$ cat src/rtl/nw_vc_credit_return_pkg.sv
// Shared types and helpers for the VC credit-return block.
// Flit, channel-control and VC index types plus clogb2/oh2bin.
package nw_vc_credit_return_pkg;

    function automatic int clogb2(input int value);
        int r;
        r = 1;
        while ((1 << r) < value) r++;
        return r;
    endfunction

    localparam int NUM_VCS  = 4;
    localparam int VC_IDX_W = clogb2(NUM_VCS);
    localparam int DATA_W   = 32;

    typedef logic [VC_IDX_W-1:0] vc_index_t;

    typedef struct packed {
        logic [NUM_VCS-1:0] vc_id;
        logic               head;
        logic               tail;
    } flit_ctrl_t;

    typedef struct packed {
        flit_ctrl_t        control;
        logic [DATA_W-1:0] data;
    } flit_t;

    typedef struct packed {
        logic               credit_valid;
        vc_index_t          credit;
        logic [NUM_VCS-1:0] nearly_full;
    } chan_cntrl_t;

    function automatic vc_index_t oh2bin(input logic [NUM_VCS-1:0] oh);
        vc_index_t b;
        b = '0;
        for (int i = 0; i < NUM_VCS; i++)
            if (oh[i]) b = b | vc_index_t'(i);
        return b;
    endfunction

endpackage

$ cat src/rtl/nw_vc_credit_return_rr_arbiter.sv
// Round-robin arbiter: one-hot grant, priority starts after last winner.
// Pointer moves only when update is high and something was granted.
module nw_vc_credit_return_rr_arbiter
    import nw_vc_credit_return_pkg::*;
#(
    parameter int n = NUM_VCS
) (
    input  logic         clk,
    input  logic         rst_n,
    input  logic [n-1:0] req,
    input  logic         update,
    output logic [n-1:0] grant
);

    localparam int W = clogb2(n);

    logic [W-1:0] last_q;
    logic [W-1:0] gidx;
    logic         found;

    // Two passes: VCs above the last winner first, then wrap around.
    always_comb begin
        grant = '0;
        gidx  = '0;
        found = 1'b0;
        for (int j = 0; j < n; j++) begin
            if (!found && req[j] && (j > int'(last_q))) begin
                grant[j] = 1'b1;
                gidx     = W'(j);
                found    = 1'b1;
            end
        end
        for (int j = 0; j < n; j++) begin
            if (!found && req[j] && (j <= int'(last_q))) begin
                grant[j] = 1'b1;
                gidx     = W'(j);
                found    = 1'b1;
            end
        end
    end

    // Last-winner pointer; reset value makes VC0 highest priority.
    always_ff @(posedge clk or negedge rst_n) begin
        if (!rst_n)
            last_q <= W'(n - 1);
        else if (update && found)
            last_q <= gidx;
    end

endmodule

$ cat src/rtl/nw_vc_credit_return.sv
// Per-VC occupancy tracking and round-robin credit return upstream.
// One credit per valid pop, one credit returned per cycle at most.
module nw_vc_credit_return
    import nw_vc_credit_return_pkg::*;
#(
    parameter int num_vcs      = NUM_VCS,
    parameter int buf_len      = 4,
    parameter int counter_bits = clogb2(buf_len + 1)
) (
    input  logic                                  clk,
    input  logic                                  rst_n,
    input  flit_t                                 flit_in,
    input  logic                                  flit_in_valid,
    input  logic [num_vcs-1:0]                    vc_pop,
    output chan_cntrl_t                           channel_cntrl_out,
    output logic [num_vcs-1:0][counter_bits-1:0]  vc_occupancy,
    output logic                                  overflow_err,
    output logic                                  underflow_err
);

    localparam logic [counter_bits-1:0] FULL = counter_bits'(buf_len);
    localparam logic [counter_bits-1:0] NF   = counter_bits'(buf_len - 1);
    localparam logic [counter_bits-1:0] ONE  = counter_bits'(1);

    logic [num_vcs-1:0][counter_bits-1:0] occ_q, occ_d;
    logic [num_vcs-1:0][counter_bits-1:0] pend_q, pend_d;
    logic [num_vcs-1:0] arr, vpop, req, grant;
    logic [num_vcs-1:0] ovf, unf, nf_d, nf_q;
    logic               cv_q;
    vc_index_t          cr_q;
    logic               unused_flit;

    assign unused_flit = ^{flit_in.control.head,
                           flit_in.control.tail,
                           flit_in.data};

    // Occupancy update, error detection and credit requests per VC.
    always_comb begin
        arr   = '0;
        vpop  = '0;
        ovf   = '0;
        unf   = '0;
        req   = '0;
        nf_d  = '0;
        occ_d = occ_q;
        for (int v = 0; v < num_vcs; v++) begin
            arr[v]  = flit_in_valid & flit_in.control.vc_id[v];
            vpop[v] = vc_pop[v] & (arr[v] | (occ_q[v] != '0));
            ovf[v]  = arr[v] & ~vc_pop[v] & (occ_q[v] == FULL);
            unf[v]  = vc_pop[v] & ~arr[v] & (occ_q[v] == '0);
            if (arr[v] && !vc_pop[v] && !ovf[v])
                occ_d[v] = occ_q[v] + ONE;
            else if (!arr[v] && vc_pop[v] && !unf[v])
                occ_d[v] = occ_q[v] - ONE;
            nf_d[v] = (occ_d[v] >= NF);
            req[v]  = (pend_q[v] != '0) | vpop[v];
        end
    end

    // Owed credits: add valid pops, retire grants, saturate at buf_len.
    always_comb begin
        pend_d = pend_q;
        for (int v = 0; v < num_vcs; v++) begin
            if (vpop[v] && !grant[v])
                pend_d[v] = (pend_q[v] == FULL) ? pend_q[v]
                                                : pend_q[v] + ONE;
            else if (!vpop[v] && grant[v])
                pend_d[v] = pend_q[v] - ONE;
        end
    end

    nw_vc_credit_return_rr_arbiter #(
        .n (num_vcs)
    ) u_arb (
        .clk    (clk),
        .rst_n  (rst_n),
        .req    (req),
        .update (1'b1),
        .grant  (grant)
    );

    // State and registered credit/nearly-full outputs; errors are sticky.
    always_ff @(posedge clk or negedge rst_n) begin
        if (!rst_n) begin
            occ_q         <= '0;
            pend_q        <= '0;
            cv_q          <= 1'b0;
            cr_q          <= '0;
            nf_q          <= '0;
            overflow_err  <= 1'b0;
            underflow_err <= 1'b0;
        end else begin
            occ_q         <= occ_d;
            pend_q        <= pend_d;
            cv_q          <= |grant;
            cr_q          <= oh2bin(grant);
            nf_q          <= nf_d;
            overflow_err  <= overflow_err | (|ovf);
            underflow_err <= underflow_err | (|unf);
        end
    end

    assign channel_cntrl_out = '{credit_valid: cv_q,
                                 credit:       cr_q,
                                 nearly_full:  nf_q};
    assign vc_occupancy = occ_q;

endmodule
$ cat config.mk
export PLATFORM = asap7
export DESIGN_NAME = nw_vc_credit_return
export DESIGN_NICKNAME = d
export VERILOG_FILES = /design/src/rtl/nw_vc_credit_return_pkg.sv /design/src/rtl/nw_vc_credit_return_rr_arbiter.sv /design/src/rtl/nw_vc_credit_return.sv
export SDC_FILE = /design/constraint.sdc
export NUM_CORES = 1
export LEC_CHECK = 0
export ABC_AREA = 1
export BUFFER_PORTS_ARGS = -buffer_cell BUFx2_ASAP7_75t_R
export CAP_MARGIN = 15
export CORE_MARGIN = 1
export CORE_UTILIZATION = 55
export CORNER = BC
export CTS_BUF_LIST = BUFx16f_ASAP7_75t_R
export CTS_CLUSTER_SIZE = 25
export DETAILED_ROUTE_END_ITERATION = 10
export PLACE_DENSITY = 0.83
export SLEW_MARGIN = 25
export SYNTH_ARGS = -nofsm -noshare
export SYNTH_HDL_FRONTEND = slang
export SYNTH_SLANG_ARGS = --single-unit
$ cat constraint.sdc
# times in ps, capacitances in fF
create_clock -name clk -period 275 [get_ports clk]
set_input_delay 13.75 -clock clk [delete_from_list [all_inputs] [get_ports clk]]
set_output_delay 13.75 -clock clk [all_outputs]
set_load 2 [all_outputs]
==> results.md, run 1 <==
- Post-synth cell types: 27
- Die width: 9.92 um
- Slew at the pin closest to its max-slew limit: 114 ps
- Sequential-to-total area share from yosys stat: 0.385
- Initial Utilization: 0.558
- GR Util M3: 0.141
- Fin crit period: between 200 and 300 ps
- Crit path max-delay cell type: DFFASRHQNx1
- Die area: about 98 sq um
- Synth Area per Inst: between 0.1 and 0.15 sq um
- Worst hold slack: between 2 and 2.5 ps
- Gate power share: 0.559
- Gr usage total: 0.0713
- Root Buffer: BUFx16f
- Routed wire per std cell: between 1 and 1.5 um
- Clock buffer depth: 2
- IO buf count: 31
- Die height: about 10 um
- Worst hold path class: input pin to async pin
- Worst IR Drop VDD: a little over 8000 uV
- Gr busiest metal: M2
- Mapped Area: 34.5 sq um
- Post-CTS Hold Buffers: 0
- Int Pwr: roughly 0.93 mW
- Site Rows: 29
- I/O pins: 66
- Clock power frac: 0.158
- M2 usage: 0.166
- Gpl congestion: ~0.53
- Final Cycle Share: 0.926
- # fillers: 338
- Post-CTS setup repair buffer count: 0
- Synth Warn #: 1
- Nets: 380
- Upper clock frequency limit: roughly 3900 MHz
- Rel. slew slack: 0.644
- Worst skew pair latency: between 30 and 40 ps
- Overflow after GRT: 0
- Largest net degree at the start of global routing: 36
- DR iter-0 viols: 9
- Final setup viols: 0
- Post-cts resize count: 0
- Routed wire length: between 500 and 600 um
- Pre-antenna DRT Iters: 4
- Synth Register Bits: 35
- M4 global-route usage: 0.0207
- # diodes: 0
- Worst path required time: ~290 ps
- Vias: 2270
- DP Worst Slack: about 23 ps
- Layout cell share with drive strength beyond 1: 0.287
- CP Capture Type: flop
- Final antenna-violating net count: 0
- Via density: 5.78
- TritonCTS Buffers: 5
- Vias in the first global route: about 2.2k
- CTS H-tree lvls: 2
- CP Max Fanout: 4
- Switch Pwr: approximately 0.63 mW
- Unrepaired setup endpoints after global routing: no
- Cells along the critical path: NAND3x1 > OAI21x1 > AOI21x1 > NOR2x2 > NAND3x2 > NOR2x2 > AOI21x1 > NAND3x1 > NAND2x2 > XNOR2x2
- Clock slew at reported path FFs: slightly above 8 ps
- Final Hold Fails: 0
- Ys flop type: DFFASRHQNx1
- Ranking of synthesized cells by area: DFFASRHQNx1, INVx1, NAND2x1
- Syn Inst Count: ~260
- Cell taking the most area after synthesis: DFFASRHQNx1
- CTS tree: done
- Max cap viols: 0
- Layout area overhead: 21.1%
- Worst stage delay on the critical path: around 48 ps
- Status: finished clean
- Setup TNS: 0 ps
- Worst endpoint data arrival time: between 200 and 300 ps
- Final Max Tran Viols: 0
- # DRC: 0
- Switching Fraction: 0.405
- Total clock sinks: 35
- Hpwl dp: between 400 and 500 um
- Leak Pwr: about 23 nW
- P per Cell Area: ~37000 nW/um^2
- Clk_skew: between 2 and 2.5 ps
- Core area: 61.7 sq um
- Crit start category: flop
- Post-synth top area share: 0.385
- Post-synth ARST share: 1.00
- Crit Path Category: flop to flop
- Final WS setup: between 20 and 25 ps
- First-pass GRT wire length: 919 um
- Seq pwr share: 0.283
-- layout by cell type (no fill, tap or decap), types with 4 or more instances in the layout --
master | synthesis | final
NAND2x1 | 24 | 24
BUFx16f | 0 | 5
NOR2x2 | 5 | 5
NOR2x1 | 19 | 19
AO21x1 | 23 | 23
AND3x1 | 22 | 22
OAI21x1 | 12 | 12
BUFx2 | 1 | 31
NAND3x1 | 7 | 7
AND2x2 | 20 | 20
XNOR2x2 | 4 | 4
DFFASRHQNx1 | 35 | 35
OA21x2 | 7 | 7
TIEHIx1 | 1 | 35
INVx1 | 48 | 49
AOI21x1 | 6 | 6
XOR2x2 | 12 | 12
-- metal layers --
| metal | wire [um] | vias up |
|---|---|---|
| M7 | 0 | - |
| M3 | 250 | 101 |
| M6 | 0 | 0 |
| M4 | 42 | 25 |
| M2 | 204 | 1219 |
| M1 | - | 925 |
| M5 | 17 | 0 |
-- logic make-up (layout without fill, tap and decap cells) --
kind of cell / count (synthesis) / in the layout / synth area share
other: 1 / 35 / 0.00127
flip-flops: 35 / 35 / 0.385
AND/OR/NAND/NOR: 106 / 106 / 0.308
XOR/XNOR: 19 / 19 / 0.0897
buffers and inverters: 51 / 90 / 0.0664
AO/OA/AOI/OAI: 50 / 50 / 0.149
-- through the flow --
step,area [sq um],total power [mW],util,cells
4_1_cts,41.7,1.57,0.676,393
2_1_floorplan,36.0,1.19,-,296
3_5_place_dp,40.0,1.32,0.648,386
3_3_place_gp,40.0,1.31,0.648,386
5_1_grt,41.7,1.62,0.676,393
6_report,41.7,1.56,0.676,393
-- worst max-delay path: cells and delay by family, from the launching register on --
family	cells	cell delay (ps)
AOI/OAI and AO/OA	3	61
xor gates and xnor gates	1	24
DFF	1	48
and+or+nand+nor	6	102
-- power by group through the flow --
| stage | clock network, mW | registers, mW | logic [mW] |
|---|---|---|---|
| 2_1_floorplan | 0 | 0.437 | 0.753 |
| 3_3_place_gp | 0 | 0.442 | 0.866 |
| 3_5_place_dp | 0 | 0.445 | 0.875 |
| 4_1_cts | 0.249 | 0.443 | 0.878 |
| 5_1_grt | 0.255 | 0.450 | 0.916 |
| 6_report | 0.248 | 0.442 | 0.874 |
-- worst paths after layout --
check | from | to | slack [ps] | depth (start not counted)
max | vc_occupancy[4] | pend_q[9] | 20 | 10
min | rst_n | vc_occupancy[9] | 2 | 1
max reg2reg | vc_occupancy[4] | pend_q[9] | 20 | 10
min reg2reg | pend_q[11] | pend_q[11] | 44 | 1
max in group asynchronous | rst_n | u_arb.last_q[1] | 226 | 1
min in group clk | vc_pop[3] | pend_q[10] | 28 | 5
-- final cells by class --
cell class              instances  area, sq um  area share
clock inverters                 2        0.117     0.00280
flip-flops and latches         35         13.3       0.318
clock buffers                   5         1.60      0.0384
repair buffers                 33         2.43      0.0584
well taps                      58         1.69      0.0405
multi-input cells             175         18.9       0.452
tie cells                      35         1.53      0.0367
inverters                      50         2.22      0.0531
-- Yosys cell counts, types with 2 or more instances --
cell	instances
AO21x1	23
DFFASRHQNx1	35
XNOR2x2	4
OA21x2	7
AOI21x1	6
INVx1	48
XOR2x1	3
XOR2x2	12
NAND2x2	3
AND3x1	22
INVx2	2
NOR2x1	19
NAND3x1	7
NAND2x1	24
NOR2x2	5
OAI21x1	12
AND2x2	20
-- state kept, by name (all words and copies together) (netlist names) --
register / count
cr_q: 2
cv_q: 1
nf_q: 4
overflow_err: 1
pend_q: 12
u_arb.last_q: 2
underflow_err: 1
vc_occupancy: 12
Power figures use the tool's default switching activity.
==> run 2, diff against run 1 <==
Settings changed: PLACE_DENSITY 0.83 to 0.81.
==> run 2 against run 1 <==
  * The run now ends with negative hold slack unresolved
  * Final cell count stayed put
  * Clock-buffer cell count stayed put
  * Clock power hardly changed
  * Power hardly changed
  * Sequential power hardly changed
  * Highest routed layer unchanged
==> results.md, run 2 (synthesized netlist as in run 1, its figures left out) <==
- Status: complete, but fails checks
- Failing checks: negative hold slack
- Int Pwr: around 0.93 mW
- Pre-antenna DRT Iters: 2
- IO buf count: 31
- Final antenna-violating net count: 0
- Vias in the first global route: 2233
- Die width: roughly 9.9 um
- I/O pins: 66
- Vias: between 2k and 2.5k
- Fin crit period: approximately 250 ps
- Crit start category: flop
- Worst path required time: 292 ps
- Gate power share: 0.561
- Capturing point of the worst reg2reg path: pend_q[9]
- Worst endpoint data arrival time: between 200 and 300 ps
- Total clock sinks: 35
- Layout area overhead: 21.1%
- CP Max Fanout: 4
- Setup TNS: 0 ps
- Routed wire length: roughly 520 um
- # DRC: 0
- Final Hold Fails: 3
- Crit Path Category: flop to flop
- Worst skew pair latency: a little over 30 ps
- Via density: a little under 6
- Hpwl dp: between 400 and 500 um
- FF-to-FF Start: vc_occupancy[4]
- Routed wire per std cell: 1.33 um
- Register Area: approximately 13 sq um
- Seq pwr share: 0.281
- DR WL M3: about 270 um
- Clock buffer depth: 2
- CTS H-tree lvls: 2
- Upper clock frequency limit: slightly below 4000 MHz
- Clock power frac: 0.158
- Worst hold path class: input pin to async pin
- DP Worst Slack: approximately 23 ps
- Wire length on M4: a little over 40 um
- Reg2Reg Setup Slack: 21 ps
- Site Rows: 29
- Area after DPL: 40.0 sq um
- Final WS setup: 20.7 ps
- # diodes: 0
- Worst IR Drop VDD: between 8000 and 9000 uV
- Final Max Tran Viols: 0
- Clock slew at reported path FFs: between 7 and 8 ps
- WP buf/inv: 0
- Final setup viols: 0
- First-pass GRT wire length: 927 um
- Cells along the critical path: NAND3x1 > OAI21x1 > AOI21x1 > NOR2x2 > NAND3x2 > NOR2x2 > AOI21x1 > NAND3x1 > NAND2x2 > XNOR2x2
- Switching Fraction: 0.406
- Multi-input logic area: 18.9 sq um
- Final core utilization: 0.676
- Final Power: about 1.6 mW
- TritonCTS Buffers: 5
- Max Used Layer: M5
- Post-CTS Hold Buffers: 0
- Clk_skew: around 1.9 ps
- Most common cell after layout, fill and taps aside: INVx1
- P per Cell Area: roughly 37000 nW/um^2
- Die area: just under 100 sq um
- Rel. slew slack: 0.619
- Commonest cells after routing, fill and taps aside: INVx1, DFFASRHQNx1, TIEHIx1
- Unrepaired setup endpoints after global routing: no
- Slew at the pin closest to its max-slew limit: around 120 ps
- Worst hold slack: -1.81 ps
- Largest delay contributor family on the critical path: simple AND/OR/NAND/NOR gates
- Gr usage total: 0.0720
- Post-CTS setup repair buffer count: 0
- Switch Pwr: 0.635 mW
- M2 wire length: approximately 190 um
- Post-cts resize count: 0
- Layout cell share with drive strength beyond 1: 0.290
- Nets: 380
- Largest net degree at the start of global routing: 36
- Initial Utilization: 0.558
- Core area: 61.7 sq um
- Gpl congestion: approximately 0.56
- CP Capture Type: flop
- DR iter-0 viols: 50
- Max cap viols: 0
- Final Cycle Share: 0.925
- Leak Pwr: 22.5 nW
- Overflow after GRT: 0
- Worst stage delay on the critical path: around 48 ps
- Root Buffer: BUFx16f
- Die height: a little under 10 um
- # fillers: approximately 360
- CTS tree: done
- Reg2reg path depth: 10
- Final Cell Area: approximately 42 sq um
- Crit path max-delay cell type: DFFASRHQNx1
==> run 2: cell count changes in the layout (fill, tap and decap cells not counted) <==
| cell | previous run | this run |
|---|---|---|
| INVx1 | 49 | 48 |
| INVx2 | 2 | 4 |
| INVx3 | 1 | 0 |
==> run 2: metrics by stage <==
stage | cells | hold slack [ps]
3_3_place_gp | 386 | 37.8
6_report | 393 | -1.81
2_1_floorplan | 296 | -12.0
3_5_place_dp | 386 | 36.5
5_1_grt | 393 | 5.77
4_1_cts | 393 | 3.92
==> run 2: power by group through the flow <==
stage,clock [mW],sequential (mW),combinational [mW]
6_report,0.247,0.440,0.879
4_1_cts,0.248,0.440,0.884
3_3_place_gp,0,0.441,0.871
5_1_grt,0.255,0.448,0.919
2_1_floorplan,0,0.437,0.753
3_5_place_dp,0,0.442,0.880
==> run 2: cell type report <==
cell class                 count  share of cell area
tap                           58              0.0405
sequential                    35               0.318
timing repair buffer          33              0.0584
clock buffer                   5              0.0384
multi-input combinational    175               0.452
inverter                      50              0.0531
clock inverter                 2             0.00280
tie                           35              0.0367
==> run 2: worst register-to-register path, delay by kind of cell (launching register included) <==
family	cells	stage delay [ps]
xor+xnor	1	25
simple gates	6	104
flops	1	48
compound gates	3	63
==> run 2: worst max path at each step <==
stage                          from         to  slack [ps]  cells past startpoint
floorplan           vc_occupancy[5]  pend_q[9]          29                     10
global placement    vc_occupancy[4]  pend_q[9]          24                     10
detailed placement  vc_occupancy[4]  pend_q[9]          23                     10
CTS                 vc_occupancy[4]  pend_q[9]          21                     10
global route        vc_occupancy[4]  pend_q[9]          12                     10
finish              vc_occupancy[4]  pend_q[9]          21                     10
==> run 2: per-layer routing <==
layer  up-vias  track usage
M1         924            -
M2        1217        0.151
M3         111        0.154
M4          23       0.0194
M5           0       0.0255
M6           0            0
M7           -            0
==> run 3, diff against run 2 <==
Settings changed: PLACE_DENSITY 0.81 to 0.82, SKIP_CTS_REPAIR_TIMING set to 1.
==> run 3 against run 2 <==
  * The run now ends clean
  * Sequential power barely moved
  * Sequential share of layout area rose by 0.056 points
  * Wire length fell by 0.76%
  * Power fell by 0.23%
  * Core utilization fell by 0.12 points
  * Fmax rose by 0.97%
  * Register-to-register slack improved by 2 ps
  * Clock-buffer cell count did not move
  * Cell area fell by 0.17%
  * Largest power group unchanged
  * Highest routed layer unchanged
==> results.md, run 3 (synthesized netlist as in run 1, its figures left out) <==
- Die height: a little under 10 um
- Total clock sinks: 35
- Hpwl dp: between 400 and 500 um
- Pre-antenna DRT Iters: 2
- Worst hold slack: 0.0422 ps
- Area after DPL: 40.0 sq um
- Worst path required time: 292 ps
- Upper clock frequency limit: roughly 4000 MHz
- DR WL M3: 260 um
- Multi-input logic area: 18.9 sq um
- Root Buffer: BUFx16f
- Via density: a little under 6
- Final core utilization: 0.675
- Layout cell share with drive strength beyond 1: 0.284
- Largest net degree at the start of global routing: 36
- Reg2Reg Setup Slack: 23 ps
- Setup TNS: 0 ps
- Capturing point of the worst reg2reg path: pend_q[9]
- Final setup viols: 0
- Commonest cells after routing, fill and taps aside: INVx1, DFFASRHQNx1, TIEHIx1
- CTS tree: done
- IO buf count: 31
- Final Cell Area: 41.7 sq um
- Gpl congestion: roughly 0.53
- Wire length on M4: around 46 um
- Final antenna-violating net count: 0
- Max cap viols: 0
- Nets: between 300 and 400
- Final Max Tran Viols: 0
- Final WS setup: ~23 ps
- Die width: slightly below 10 um
- Gr usage total: 0.0708
- Final Power: 1.56 mW
- Overflow after GRT: 0
- Clk_skew: 2.28 ps
- DR iter-0 viols: 36
- Clock buffer depth: 2
- Worst IR Drop VDD: just under 8000 uV
- P per Cell Area: about 37000 nW/um^2
- Worst hold path class: input pin to async pin
- FF-to-FF Start: vc_occupancy[4]
- Leak Pwr: 22.5 nW
- Reg2reg path depth: 10
- Placed Cells incl. Taps: 386
- DP Worst Slack: about 25 ps
- M2 wire length: 190 um
- Clock slew at reported path FFs: between 7 and 8 ps
- Final Cycle Share: 0.916
- Non-Filler Instances: ~400
- Worst skew pair latency: around 32 ps
- Crit Path Category: flop to flop
- Layout area overhead: 20.9%
- Site Rows: 29
- TritonCTS Buffers: 5
- I/O pins: 66
- # DRC: 0
- Worst endpoint data arrival time: around 270 ps
- Vias: about 2.3k
- Initial Utilization: 0.558
- Routed wire per std cell: 1.33 um
- Rel. slew slack: 0.641
- Slew at the pin closest to its max-slew limit: ~120 ps
- Die area: ~98 sq um
- CP Max Fanout: 4
- # diodes: 0
- Status: finished clean
- Unrepaired setup endpoints after global routing: no
- First-pass GRT wire length: 925 um
- Vias in the first global route: ~2.2k
- CTS H-tree lvls: 2
- Register Area: 13.3 sq um
- Routed wire length: 520 um
- Crit start category: flop
- Core area: approximately 60 sq um
- Final Hold Fails: 0
- CP Capture Type: flop
- Most common cell after layout, fill and taps aside: INVx1
- Fin crit period: around 250 ps
- # fillers: 329
run 3: cell count changes in the layout (fill, tap and decap cells not counted), sizes merged:
| cell | delta |
|---|---|
| INV | -1 |
run 3: layer usage:
layer	vias up	global-route usage	share of wire
M1	923	-	-
M2	1201	0.152	0.37
M3	110	0.149	0.50
M4	27	0.0211	0.088
M5	0	0.0229	0.044
M6	0	0	0
M7	-	0	0
run 3: worst max-delay path, stage by stage (launching register included):
cell and delay (ps):
DFFASRHQNx1 47, NAND3x1 22, OAI21x1 16, AOI21x1 22
NOR2x2 17, NAND3x2 15, NOR2x2 16, AOI21x1 22
NAND3x1 14, NAND2x2 18, XNOR2x2 24
run 3: final cells by class:
cell class | instances | area share
Multi-Input combinational cell | 175 | 0.453
Sequential cell | 35 | 0.319
Timing Repair Buffer | 33 | 0.0585
Inverter | 50 | 0.0532
Tap cell | 58 | 0.0406
Clock buffer | 5 | 0.0385
Tie cell | 35 | 0.0368
Clock inverter | 1 | 0.00105
run 3: how the worst max path moves through the flow:
stage | startpoint | end | slack (ps) | cells after the start
3_3_place_gp | vc_occupancy[4] | pend_q[9] | 26 | 10
4_1_cts | vc_occupancy[4] | pend_q[9] | 23 | 10
5_1_grt | vc_occupancy[4] | pend_q[9] | 14 | 10
3_5_place_dp | vc_occupancy[4] | pend_q[9] | 25 | 10
2_1_floorplan | vc_occupancy[5] | pend_q[9] | 29 | 10
6_report | vc_occupancy[4] | pend_q[9] | 23 | 10
run 3: report_power, final:
part / switching [mW] / internal, mW / leakage, nW
registers: 0.0974 / 0.343 / 4.14
clock network: 0.0760 / 0.166 / 1.65
logic: 0.460 / 0.419 / 16.7
total: 0.633 / 0.928 / 22.5
